`src/rtl/hilo_pkg.sv`:
```
// -----------------------------------------------------------------------------
// hilo_pkg
// Shared definitions for the HI/LO register unit.
//   hilo_op_e     : 3-bit op encoding presented on hilo_acc_unit.op
//   is_acc_op()   : op is one of the multiply-accumulate ops (MADD/MADDU/MSUB/MSUBU)
//   is_sub_op()   : accumulate op subtracts the product (MSUB/MSUBU)
//   is_signed_op(): accumulate op uses a signed multiply (MADD/MSUB)
// -----------------------------------------------------------------------------
package hilo_pkg;

   typedef enum logic [2:0] {
      OP_NOP     = 3'd0,
      OP_WR_BOTH = 3'd1,
      OP_WR_HI   = 3'd2,
      OP_WR_LO   = 3'd3,
      OP_MADD    = 3'd4,
      OP_MADDU   = 3'd5,
      OP_MSUB    = 3'd6,
      OP_MSUBU   = 3'd7
   } hilo_op_e;

   // All accumulate ops live in the upper half of the encoding space.
   function automatic logic is_acc_op(hilo_op_e op);
      return op[2];
   endfunction

   function automatic logic is_sub_op(hilo_op_e op);
      return (op == OP_MSUB) || (op == OP_MSUBU);
   endfunction

   function automatic logic is_signed_op(hilo_op_e op);
      return (op == OP_MADD) || (op == OP_MSUB);
   endfunction

endpackage

```
`src/rtl/hilo_mul.sv`:
```
// -----------------------------------------------------------------------------
// hilo_mul
// Stage 1 of the accumulate pipeline: registers the full 2*WIDTH product of
// src_a and src_b, sign- or zero-extended according to is_signed.
// Ports:
//   clk       in  1        clock
//   load      in  1        capture a new product this cycle
//   is_signed in  1        1: signed operands, 0: unsigned operands
//   src_a     in  WIDTH    multiply operand A
//   src_b     in  WIDTH    multiply operand B
//   product   out 2*WIDTH  registered product
// -----------------------------------------------------------------------------
module hilo_mul #(
   parameter int WIDTH = 32
) (
   input  logic                 clk,
   input  logic                 load,
   input  logic                 is_signed,
   input  logic [WIDTH-1:0]     src_a,
   input  logic [WIDTH-1:0]     src_b,
   output logic [2*WIDTH-1:0]   product
);

   logic [2*WIDTH-1:0] a_ext;
   logic [2*WIDTH-1:0] b_ext;

   // Extending both operands to 2*WIDTH and keeping the low 2*WIDTH bits of
   // the product gives the exact signed or unsigned result with one multiplier.
   always_comb begin
      a_ext = is_signed ? {{WIDTH{src_a[WIDTH-1]}}, src_a} : {{WIDTH{1'b0}}, src_a};
      b_ext = is_signed ? {{WIDTH{src_b[WIDTH-1]}}, src_b} : {{WIDTH{1'b0}}, src_b};
   end

   // NOTE: datapath register without reset; it is only consumed while the
   // top level's s1_valid is set, and that flag is reset.
   always_ff @(posedge clk) begin
      if (load) product <= a_ext * b_ext;
   end

endmodule

```
`src/rtl/hilo_acc_unit.sv`:
```
// -----------------------------------------------------------------------------
// hilo_acc_unit
// Architectural HI/LO registers for the MIPS core. Serves MTHI/MTLO, whole-pair
// writes from MULT/DIV and the MADD/MADDU/MSUB/MSUBU accumulates. Accumulates
// take two cycles: multiply (hilo_mul), then add/subtract and commit.
// Build option: define HILO_MAC_EN to implement the accumulate ops; without it
// ops 4-7 are accepted and dropped, busy is 0 and no multiplier is built.
// Ports:
//   clk       in  1      clock
//   rst       in  1      synchronous active-high reset
//   op_valid  in  1      an op is presented this cycle
//   op        in  3      hilo_op_e encoding
//   hi_i      in  WIDTH  HI write data
//   lo_i      in  WIDTH  LO write data
//   src_a     in  WIDTH  multiply operand A
//   src_b     in  WIDTH  multiply operand B
//   flush     in  1      exception flush, kills an uncommitted accumulate
//   op_ready  out 1      unit can accept an op this cycle
//   busy      out 1      accumulate in flight, HI/LO stale
//   hi_o      out WIDTH  architectural HI
//   lo_o      out WIDTH  architectural LO
// -----------------------------------------------------------------------------
import hilo_pkg::*;

module hilo_acc_unit #(
   parameter int WIDTH = 32
) (
   input  logic               clk,
   input  logic               rst,
   input  logic               op_valid,
   input  logic [2:0]         op,
   input  logic [WIDTH-1:0]   hi_i,
   input  logic [WIDTH-1:0]   lo_i,
   input  logic [WIDTH-1:0]   src_a,
   input  logic [WIDTH-1:0]   src_b,
   input  logic               flush,
   output logic               op_ready,
   output logic               busy,
   output logic [WIDTH-1:0]   hi_o,
   output logic [WIDTH-1:0]   lo_o
);

   hilo_op_e             op_e;
   logic                 accept;
   logic                 commit;
   logic [2*WIDTH-1:0]   acc_result;

   assign op_e   = hilo_op_e'(op);
   assign accept = op_valid && op_ready && !flush;

`ifdef HILO_MAC_EN
   logic                 s1_valid;
   logic                 s1_sub;
   logic                 mul_load;
   logic [2*WIDTH-1:0]   product;

   assign mul_load = accept && is_acc_op(op_e);

   hilo_mul #(.WIDTH(WIDTH)) u_mul (
      .clk       (clk),
      .load      (mul_load),
      .is_signed (is_signed_op(op_e)),
      .src_a     (src_a),
      .src_b     (src_b),
      .product   (product)
   );

   // s1 lives exactly one cycle: it either commits or is flushed. No new
   // accumulate can load while it is set because op_ready is low.
   always_ff @(posedge clk) begin
      if (rst)           s1_valid <= 1'b0;
      else if (s1_valid) s1_valid <= 1'b0;
      else               s1_valid <= mul_load;
   end

   always_ff @(posedge clk) begin
      if (mul_load) s1_sub <= is_sub_op(op_e);
   end

   assign commit     = s1_valid && !flush;
   // Wraps modulo 2^(2*WIDTH); there is no overflow trap.
   assign acc_result = s1_sub ? ({hi_o, lo_o} - product) : ({hi_o, lo_o} + product);
   assign busy       = s1_valid;
   assign op_ready   = !rst && !s1_valid;
`else
   // Operands only feed the multiplier, which this build omits.
   logic unused_mac;
   assign unused_mac = ^{src_a, src_b};

   assign commit     = 1'b0;
   assign acc_result = {hi_o, lo_o};
   assign busy       = 1'b0;
   assign op_ready   = !rst;
`endif

   // Commit and accept never coincide: accept needs op_ready, which is low
   // whenever s1 holds an accumulate.
   always_ff @(posedge clk) begin
      if (rst) begin
         hi_o <= '0;
         lo_o <= '0;
      end else if (commit) begin
         {hi_o, lo_o} <= acc_result;
      end else if (accept) begin
         case (op_e)
            OP_WR_BOTH: begin
               hi_o <= hi_i;
               lo_o <= lo_i;
            end
            OP_WR_HI: hi_o <= hi_i;
            OP_WR_LO: lo_o <= lo_i;
            default:  ;
         endcase
      end
   end

endmodule

```
`config.mk`:
```
export PLATFORM = ihp-sg13g2
export DESIGN_NAME = hilo_acc_unit
export DESIGN_NICKNAME = d
export VERILOG_FILES = /design/src/rtl/hilo_pkg.sv /design/src/rtl/hilo_mul.sv /design/src/rtl/hilo_acc_unit.sv
export SDC_FILE = /design/constraint.sdc
export NUM_CORES = 1
export LEC_CHECK = 0
export ABC_AREA = 1
export BUFFER_PORTS_ARGS = -buffer_cell sg13g2_buf_2
export CORE_MARGIN = 24
export CORE_UTILIZATION = 45
export CTS_BUF_LIST = sg13g2_buf_2
export DETAILED_ROUTE_END_ITERATION = 8
export GPL_TIMING_DRIVEN = 1
export PLACE_DENSITY_LB_ADDON = 0.15
export REMOVE_ABC_BUFFERS = 1
export SLEW_MARGIN = 20
export SYNTH_ARGS = -nofsm -noshare
export SYNTH_HDL_FRONTEND = slang
export SYNTH_HIERARCHICAL = 1
export SYNTH_SLANG_ARGS = --single-unit
```
`constraint.sdc`:
```
create_clock -name clk -period 1.2 [get_ports clk]
set_input_delay 0.24 -clock clk [delete_from_list [all_inputs] [get_ports clk]]
set_output_delay 0.24 -clock clk [all_outputs]
set_load 0.005 [all_outputs]
```
Yosys cells after proc, flatten, opt, wreduce, memory -nomap -nowiden
Index checks and enable logic that the tools add are counted.

word-level totals
  register bits after elaboration = 64
  bits in latches = 0
  memory bits (writable) = 0
  bits in read-only memories = 0
  input bits = 135
  output and inout bits = 66
  word-level logic and storage cells = 13
  memories = 0

operators by class
  add/subtract/negate cells = 0
  $mul = 0
  div/mod/pow operators = 0
  $lt $le $gt $ge = 0
  equality and inequality tests = 3
  shifts and indexed selects = 0
  multiplexer cells = 0
  bitwise operators = 0
  reductions and logical operators = 8

operators with widths
  kind                                           number
  == test 3 x 2 -> 1 bit, second input constant  2
  AND reduction 2 bit                            2
  OR reduction 2 bit                             2
  == test 3 x 1 -> 1 bit, second input constant  1
  logical AND 1 bit                              2
  zero test 1 bit                                2

Longest topological paths before layout
Gate-level depths: netlist of run 1.

  depth in word-level cells = 4
  depth in mapped cells = 9
  gate-level depth less buffers = 6

Worst setup path after synthesis of run 1
No wires, ideal clock.

  kind = in2reg
  start = input rst
  end = register hi_o[0]
  setup time = 0.121 ns
  arrival = 0.844 ns
  required time = 1.079 ns
  slack = 0.235 ns
  stages = 8
  buffers on the path = 2
  path through = inv_1 -> nand2_1 -> nor2_1 -> buf_2 -> nand2_1 -> buf_1 -> nand2b_1 -> nor2b_1

between the ends
  cells in the longest elaborated chain, start to end = 4

ends and longest elaborated chain
  element                               RTL line              source
  start: declaration                    hilo_acc_unit.sv:29   input logic rst,
  zero test 1 bit                       hilo_acc_unit.sv:93   assign op_ready = !rst;
  logical AND 1 bit (2 in series)       hilo_acc_unit.sv:49   assign accept = op_valid && op_ready && !flush;
  AND reduction 2 bit (no source line)  n/a
  end signal: assignment                hilo_acc_unit.sv:103  {hi_o, lo_o} <= acc_result;
  end signal: assignment                hilo_acc_unit.sv:107  hi_o <= hi_i;
  end signal: assignment                hilo_acc_unit.sv:110  OP_WR_HI: hi_o <= hi_i;
  end: declaration                      hilo_acc_unit.sv:39   output logic [WIDTH-1:0] hi_o,

Parallel ways exist; a longest one is shown, timed or not.
A chain may end at the register's enable or synchronous reset.

Worst setup path after layout of run 1
  start = input rst
  end = output op_ready

between the ends
  cells in the longest elaborated chain, start to end = 1

ends and longest elaborated chain
  element           RTL line             source
  zero test 1 bit   hilo_acc_unit.sv:93
  end: declaration  hilo_acc_unit.sv:37  output logic op_ready,

Every way passes these cells.

==> run metrics, run 1 <==
outcome finished with violations; violated checks fanout limit; r2r setup slk 0.71 ns; #FFs+latches synth 64; Iter 0 DRT Violations 142; Tapcells 0; largest net degree at the start of global routing 17; Clock Skew 0 ns; cts bufs inserted 17; number of port buffers 135; Crit Path Class input port to output port; crit path max fanout 8; drt total wl 14200 um; hold_buf cts 0; fin crit period 1.05 ns; Area contributors post-synth dfrbpq_1, nand3_1, nand2_1; Syn. warnings 3; Worst IR Drop VDD 8930 uV; IO Count 201; drt drc 0; Vias/cell 4.70; mux cell area share after synthesis 0%; ratio of cells with drive above 1 in the final layout 26.0%; Post-synth top flop dfrbpq_1; CTS Root Cell buf_2; final setup fails 0; CP arrival 0.81 ns; post-CTS setup repair buffer count 0; max-fanout violation count 1; simple-gate share of the synthesized area 31.7%; Metal3 wire length 6710 um; die height 163 um; final count of hold timing violations 0; worst skew pair latency 0.32 ns; CP Launch Type input port; Post-DP HPWL 11800 um; leakage 314 nW; DR WL Metal4 178 um; worst min-delay path category input port to register; Design Area, Final 8080 um^2; Vias 3133; clk slew on worst S/H paths 0.06 ns; Cell Area, Synth 5950 um^2; FMAX 0.955 GHz; cell area after placement 7930 um^2; area of the core 12600 um^2; Synth area leader dfrbpq_1; mean area per synthesized cell 14.0 um^2; first-pass GRT wire length 21400 um; 1st-pass router iterations 4; Slew @ Worst Pin 0.187 ns; RSZ-0062 raised after global routing false; Area Growth Syn to Fin 35.8%; Seq/Total Area, Yosys 52.7%; wire per inst 21.4 um; diode count 0; Slew headroom 92.5%; xor and xnor fraction of the mapped netlist area 0.244%; row cnt 29; post-route ant nets 0; Final Slew Violations 0; crit end category output port; Max Cap Violations 0; CP required 0.96 ns; compound-gate portion of the synthesized area 4.88%; Final Cycle Share 87.3%; CTS resizes 0; die area 26600 um^2; total gr overflow 0; most frequent cells after synthesis inv_1, nand2_1, dfrbpq_1, nand3_1, nor2_1; H-tree depth 4; total power 4.07 mW; PD cells 504 nW/um^2; die width 163 um; Synth Instances 426; clock sink count 64; vias in the first global route 3250; CTS tree built; Initial Util 47.3%; Metal2 WL 7300 um; total track usage 7.37%; largest family of logic cells by synthesized area simple AND/OR/NAND/NOR gates; top-area cell type share of the netlist area 52.7%; Yosys cell types 13; final-stage net count 803; Clock Path Buffers 2; Final Wtd Congestion 0.555; initial antenna violation count 0
-- state kept, by name, indices dropped and copies added, names as in the netlist --
| register | flops |
|---|---|
| lo_o | 32 |
| hi_o | 32 |
-- critical path: stages --
cell and delay [ns]:
buf_2 0.06, inv_1 0.05, buf_2 0.14, buf_8 0.11, buf_2 0.11, buf_2 0.09
-- area by class of cell --
type,count,area [um^2]
inverter,67,365
tie,65,472
fill,707,4500
sequential,64,3140
timing repair buffer,192,1760
multi-input combinational,261,2190
clock buffer,17,154
-- logic make-up (layout without fill, tap and decap cells) --
group                  count (synthesis)  count (layout)
AND/OR/NAND/NOR                      228             228
buffers and inverters                 99             276
flip-flops                            64              64
AO/OA/AOI/OAI                         32              32
other                                  2              65
XOR/XNOR                               1               1
-- where the power goes --
group	switching (mW)	internal, mW	total (mW)
combinational	0.197	0.184	0.381
sequential	0.0137	2.93	2.94
clock	0.478	0.274	0.752
-- placed cells by master, fill, tap and decap left out --
cell type and instances:
inv_1 67, buf_1 36, nand2b_1 32, tielo 1, xor2_1 1, tiehi 64
buf_8 4, buf_2 164, nor2_1 33, nand3_1 64, buf_4 5, nand2_1 67
nor2b_1 32, a21oi_1 32, dfrbpq_1 64
-- per-layer routing --
| metal | share of wire (%) | vias to the layer above | global-route usage [%] |
|---|---|---|---|
| Metal5 | 0.32 | - | 0 |
| Metal4 | 1.3 | 3 | 0 |
| Metal3 | 47 | 49 | 12.5 |
| Metal2 | 51 | 1323 | 17.6 |
| Metal1 | - | 1758 | - |
-- path summary, 6_finish.rpt --
| kind | start | end | depth (start not counted) |
|---|---|---|---|
| setup / recovery | rst | op_ready | 6 |
| hold / removal | hi_i[23] | hi_o[23]$_SDFFE_PP0P_ | 5 |
| setup reg to reg | hi_o[19]$_SDFFE_PP0P_ | hi_o[19]$_SDFFE_PP0P_ | 2 |
| hold reg to reg | lo_o[6]$_SDFFE_PP0P_ | lo_o[6]$_SDFFE_PP0P_ | 2 |
-- through the flow --
stage	setup slack, ns	utilization (%)	hold WS (ns)	TNS (ns)	std cells
3_3_place_gp	0.00832	63.0	0.275	0	649
4_1_cts	0.124	64.2	0.152	0	666
3_5_place_dp	-0.0273	63.0	0.278	-0.179	649
6_report	0.153	64.2	0.168	0	666
5_1_grt	0.0710	64.2	0.121	0	666
2_1_floorplan	-3.08	-	0.273	-162.81	457
No activity file was read; power rests on OpenSTA's default activity.
==> run 2, diff against run 1 <==
- clock period: 1.2 -> 1.3 ns (I/O delays scaled with it)
==> run metrics, run 2 (synthesis results as in run 1) <==
Initial Util 47.3%; leakage 320 nW; vias in the first global route 3263; fill cell count 693; Final Slew Violations 0; Final Cycle Share 80.7%; Worst Hold End lo_o[16]$_SDFFE_PP0P_; max-fanout violation count 1; drt drc 0; PD cells 468 nW/um^2; hold wc startpoint lo_i[16]; cts bufs inserted 17; diode count 0; total gr overflow 0; Critical-path top delay cell buf_2; Tapcells 0; CTS Root Cell buf_2; post-route ant nets 0; Iter 0 DRT Violations 135; largest net degree at the start of global routing 17; crit end category output port; Most common cell on crit path buf_2; initial antenna violation count 0; Final Wtd Congestion 0.553; IO Count 201; fin crit period 1.05 ns; number of port buffers 135; worst r2r dst hi_o[29]$_SDFFE_PP0P_; commonest non-fill, non-tap cell in the layout buf_2; Hold WS 0.190 ns; die area 26600 um^2; wire per inst 21.2 um; Slew @ Worst Pin 0.181 ns; Vias/cell 4.64; Metal2 WL 7300 um; r2r setup slk 0.79 ns; ratio of cells with drive above 1 in the final layout 24.9%; Buf/Inv on CP 5; drt total wl 14000 um; biggest regs hi_o x32, lo_o x32; area of the core 12600 um^2; Worst R2R Path Depth 2; die height 163 um; CTS resizes 0; FMAX 0.953 GHz; Clock Path Buffers 2; row cnt 29; clk slew on worst S/H paths 0.06 ns; CP Launch Type input port; hold_buf cts 0; RSZ-0062 raised after global routing false; Vias 3060; most frequent cells in the layout buf_2, inv_1, nand2_1; clock sink count 64; crit path max fanout 8; violated checks fanout limit; CP required 1.04 ns; fin util 63.6%; first-pass GRT wire length 21100 um; CTS tree built; Post-DP HPWL 11600 um; CP arrival 0.79 ns; Slew headroom 92.8%; hold path depth 5; Clock Skew 0 ns; worst r2r src hi_o[29]$_SDFFE_PP0P_; WP depth 5; Metal3 wire length 6600 um; final setup fails 0; crit-path cells buf_2 > inv_1 > buf_2 > buf_2 > buf_2; 1st-pass router iterations 4; CP max stage delay 0.15 ns; post-CTS setup repair buffer count 0; final-stage net count 796; total track usage 7.28%; Crit Path Class input port to output port; FF+latch area 3140 um^2; H-tree depth 4; final count of hold timing violations 0; DR WL Metal4 97 um; Area Growth Syn to Fin 34.4%; outcome finished with violations; family with the most delay on the worst path buffers and inverters; Worst IR Drop VDD 6380 uV; worst skew pair latency 0.31 ns; die width 163 um; Max Cap Violations 0; Multi-input gate area 2190 um^2; worst min-delay path category input port to register
[run 2: how the worst max path moves through the flow]
stage / start / endpoint / slack, ns
global route: rst / op_ready / 0.16
CTS: rst / op_ready / 0.21
finish: rst / op_ready / 0.25
detailed placement: rst / hi_o[15]$_SDFFE_PP0P_ / 0.02
global placement: rst / hi_o[2]$_SDFFE_PP0P_ / 0.03
floorplan: rst / hi_o[0]$_SDFFE_PP0P_ / -3.00
[run 2: worst reg2reg max path: cells and delay by family (launching register included)]
kind	cells	stage delay (ns)
DFF	1	0.20
and+or+nand+nor	2	0.19
[run 2: final cells by class]
| cell class | count | share of cell area, % |
|---|---|---|
| multi-input combinational | 261 | 27.4 |
| tie | 65 | 5.90 |
| sequential | 64 | 39.2 |
| timing repair buffer | 185 | 21.0 |
| inverter | 67 | 4.56 |
| clock buffer | 17 | 1.93 |
[run 2: power by group]
| part | internal (mW) | switching, mW | total (mW) |
|---|---|---|---|
| Combinational | 0.160 | 0.180 | 0.340 |
| Sequential | 2.70 | 0.0120 | 2.72 |
| Clock | 0.253 | 0.431 | 0.685 |
| Total | 3.12 | 0.623 | 3.74 |
[run 2: stage by stage]
| step | cells | power (mW) | setup slack [ns] | cell area, um^2 | TNS (ns) |
|---|---|---|---|---|---|
| CTS | 659 | 3.78 | 0.211 | 8000 | 0 |
| global route | 659 | 3.90 | 0.157 | 8000 | 0 |
| floorplan | 457 | 2.91 | -3.00 | 6160 | -157.69 |
| detailed placement | 642 | 3.10 | 0.0239 | 7840 | 0 |
| global placement | 642 | 3.09 | 0.0282 | 7840 | 0 |
| finish | 659 | 3.74 | 0.251 | 8000 | 0 |
[run 2: metal layers]
| metal | up-vias | share of wire (%) | GRT usage (%) |
|---|---|---|---|
| Metal1 | 1743 | - | - |
| Metal2 | 1293 | 52 | 17.3 |
| Metal3 | 24 | 47 | 12.3 |
| Metal4 | 0 | 0.69 | 0 |
| Metal5 | - | 0 | 0 |
==> run 3, diff against run 2 <==
- CORE_UTILIZATION: 45 -> 43
- clock period: 1.3 -> 0.9 ns (I/O delays scaled with it)
==> run metrics, run 3 (synthesis results as in run 1) <==
FF+latch area 3140 um^2; max-fanout violation count 1; Max Cap Violations 0; end of the critical path hi_o[5]$_SDFFE_PP0P_; CTS resizes 0; crit end category register; Placed Cells 650; post-CTS setup repair buffer count 0; first-pass GRT wire length 21500 um; Initial Util 44.6%; NetSw 0.901 mW; violated checks fanout limit; fin util 61.4%; ratio of cells with drive above 1 in the final layout 27.0%; Clock Skew 0 ns; largest net degree at the start of global routing 17; die width 166 um; Vias 3066; fill cell count 796; clock sink count 64; Worst IR Drop VDD 13100 uV; Final Cycle Share 88.8%; IO Count 201; Internal 4.54 mW; hold wc startpoint lo_i[0]; Design Area, Final 8190 um^2; worst r2r src hi_o[5]$_SDFFE_PP0P_; final count of hold timing violations 0; post-route ant nets 0; DR WL Metal4 99 um; fin crit period 0.799 ns; cts bufs inserted 17; CP arrival 0.98 ns; number of port buffers 135; die area 27400 um^2; commonest non-fill, non-tap cell in the layout buf_2; r2r setup slk 0.39 ns; Metal3 wire length 6740 um; vias in the first global route 3306; worst min-delay path category input port to register; Crit Path Class input port to register; Metal2 WL 7190 um; Tapcells 0; setup tns final 0 ns; total gr overflow 0; final-stage net count 803; Vias/cell 4.60; RSZ-0062 raised after global routing false; H-tree depth 4; CTS tree built; total track usage 6.95%; die height 166 um; CP Launch Type input port; power share of the sequential group 72.1%; wire per inst 21.1 um; Setup WS pre-CTS -0.225 ns; worst setup path startpoint rst; CTS Root Cell buf_2; row cnt 30; Multi-input gate area 2190 um^2; CP required 1.08 ns; Iter 0 DRT Violations 150; drt drc 0; sw frac 16.5%; leakage 353 nW; Worst R2R Path Depth 2; Post-DP HPWL 11700 um; initial antenna violation count 0; Non-Filler Instances 666; Comb power frac 9.9%; total power 5.45 mW; Area Growth Syn to Fin 37.7%; FMAX 1.25 GHz; drt total wl 14000 um; Worst Setup Slack, final 0.101 ns; hold_buf cts 0; most frequent cells in the layout buf_2, inv_1, nand2_1; Final Slew Violations 0; Clock Path Buffers 2; diode count 0; area of the core 13300 um^2; Final Wtd Congestion 0.544; Slew headroom 91.8%; PD cells 665 nW/um^2; 1st-pass router iterations 5; Slew @ Worst Pin 0.205 ns; worst r2r dst hi_o[5]$_SDFFE_PP0P_; clk slew on worst S/H paths 0.06 ns; final setup fails 0; biggest regs hi_o x32, lo_o x32; clock power share 18.0%; worst skew pair latency 0.32 ns; Hold WS 0.109 ns; crit path max fanout 8; cell area after placement 8050 um^2; outcome finished with violations
==> run 3: changes by cell type in the layout (fill, tap and decap cells not counted), sizes merged <==
cell	previous run	this run
buf	202	209
==> run 3: final cells by class <==
| cell class | instances | area share, % |
|---|---|---|
| Multi-Input combinational cell | 261 | 26.7 |
| Timing Repair Buffer | 192 | 22.9 |
| Tie cell | 65 | 5.76 |
| Clock buffer | 17 | 1.88 |
| Inverter | 67 | 4.45 |
| Sequential cell | 64 | 38.3 |
==> run 3: worst min-delay path by stage <==
stage | to | slack (ns) | cells after the start
after CTS | lo_o[6]$_SDFFE_PP0P_ | 0.09 | 5
after global placement | lo_o[26]$_SDFFE_PP0P_ | 0.28 | 2
final | lo_o[0]$_SDFFE_PP0P_ | 0.11 | 5
after detailed placement | lo_o[18]$_SDFFE_PP0P_ | 0.28 | 2
after floorplan | lo_o[0]$_SDFFE_PP0P_ | 0.27 | 2
after global routing | lo_o[9]$_SDFFE_PP0P_ | 0.06 | 5
==> run 3: worst max-delay path, cell delays in order <==
cell,delay [ns]
buf_2,0.06
inv_1,0.04
nand2_1,0.06
nor2_1,0.11
buf_2,0.12
nand2_1,0.05
buf_4,0.11
buf_4,0.09
nand2b_1,0.04
nor2b_1,0.11
==> run 3: metal layers <==
metal,track usage [%],part of all wire (%),vias to the layer above
Metal5,0,0,-
Metal4,0,0.71,0
Metal3,12.0,48,31
Metal2,16.2,51,1275
Metal1,-,-,1760
==> run 3: power by group through the flow <==
| stage | clock network, mW | logic (mW) | registers, mW |
|---|---|---|---|
| 6_report | 0.982 | 0.538 | 3.93 |
| 5_1_grt | 1.15 | 0.604 | 3.92 |
| 4_1_cts | 1.02 | 0.541 | 3.92 |
| 3_5_place_dp | 0 | 0.539 | 3.99 |
| 3_3_place_gp | 0 | 0.529 | 3.99 |
| 2_1_floorplan | 0 | 0.225 | 3.98 |
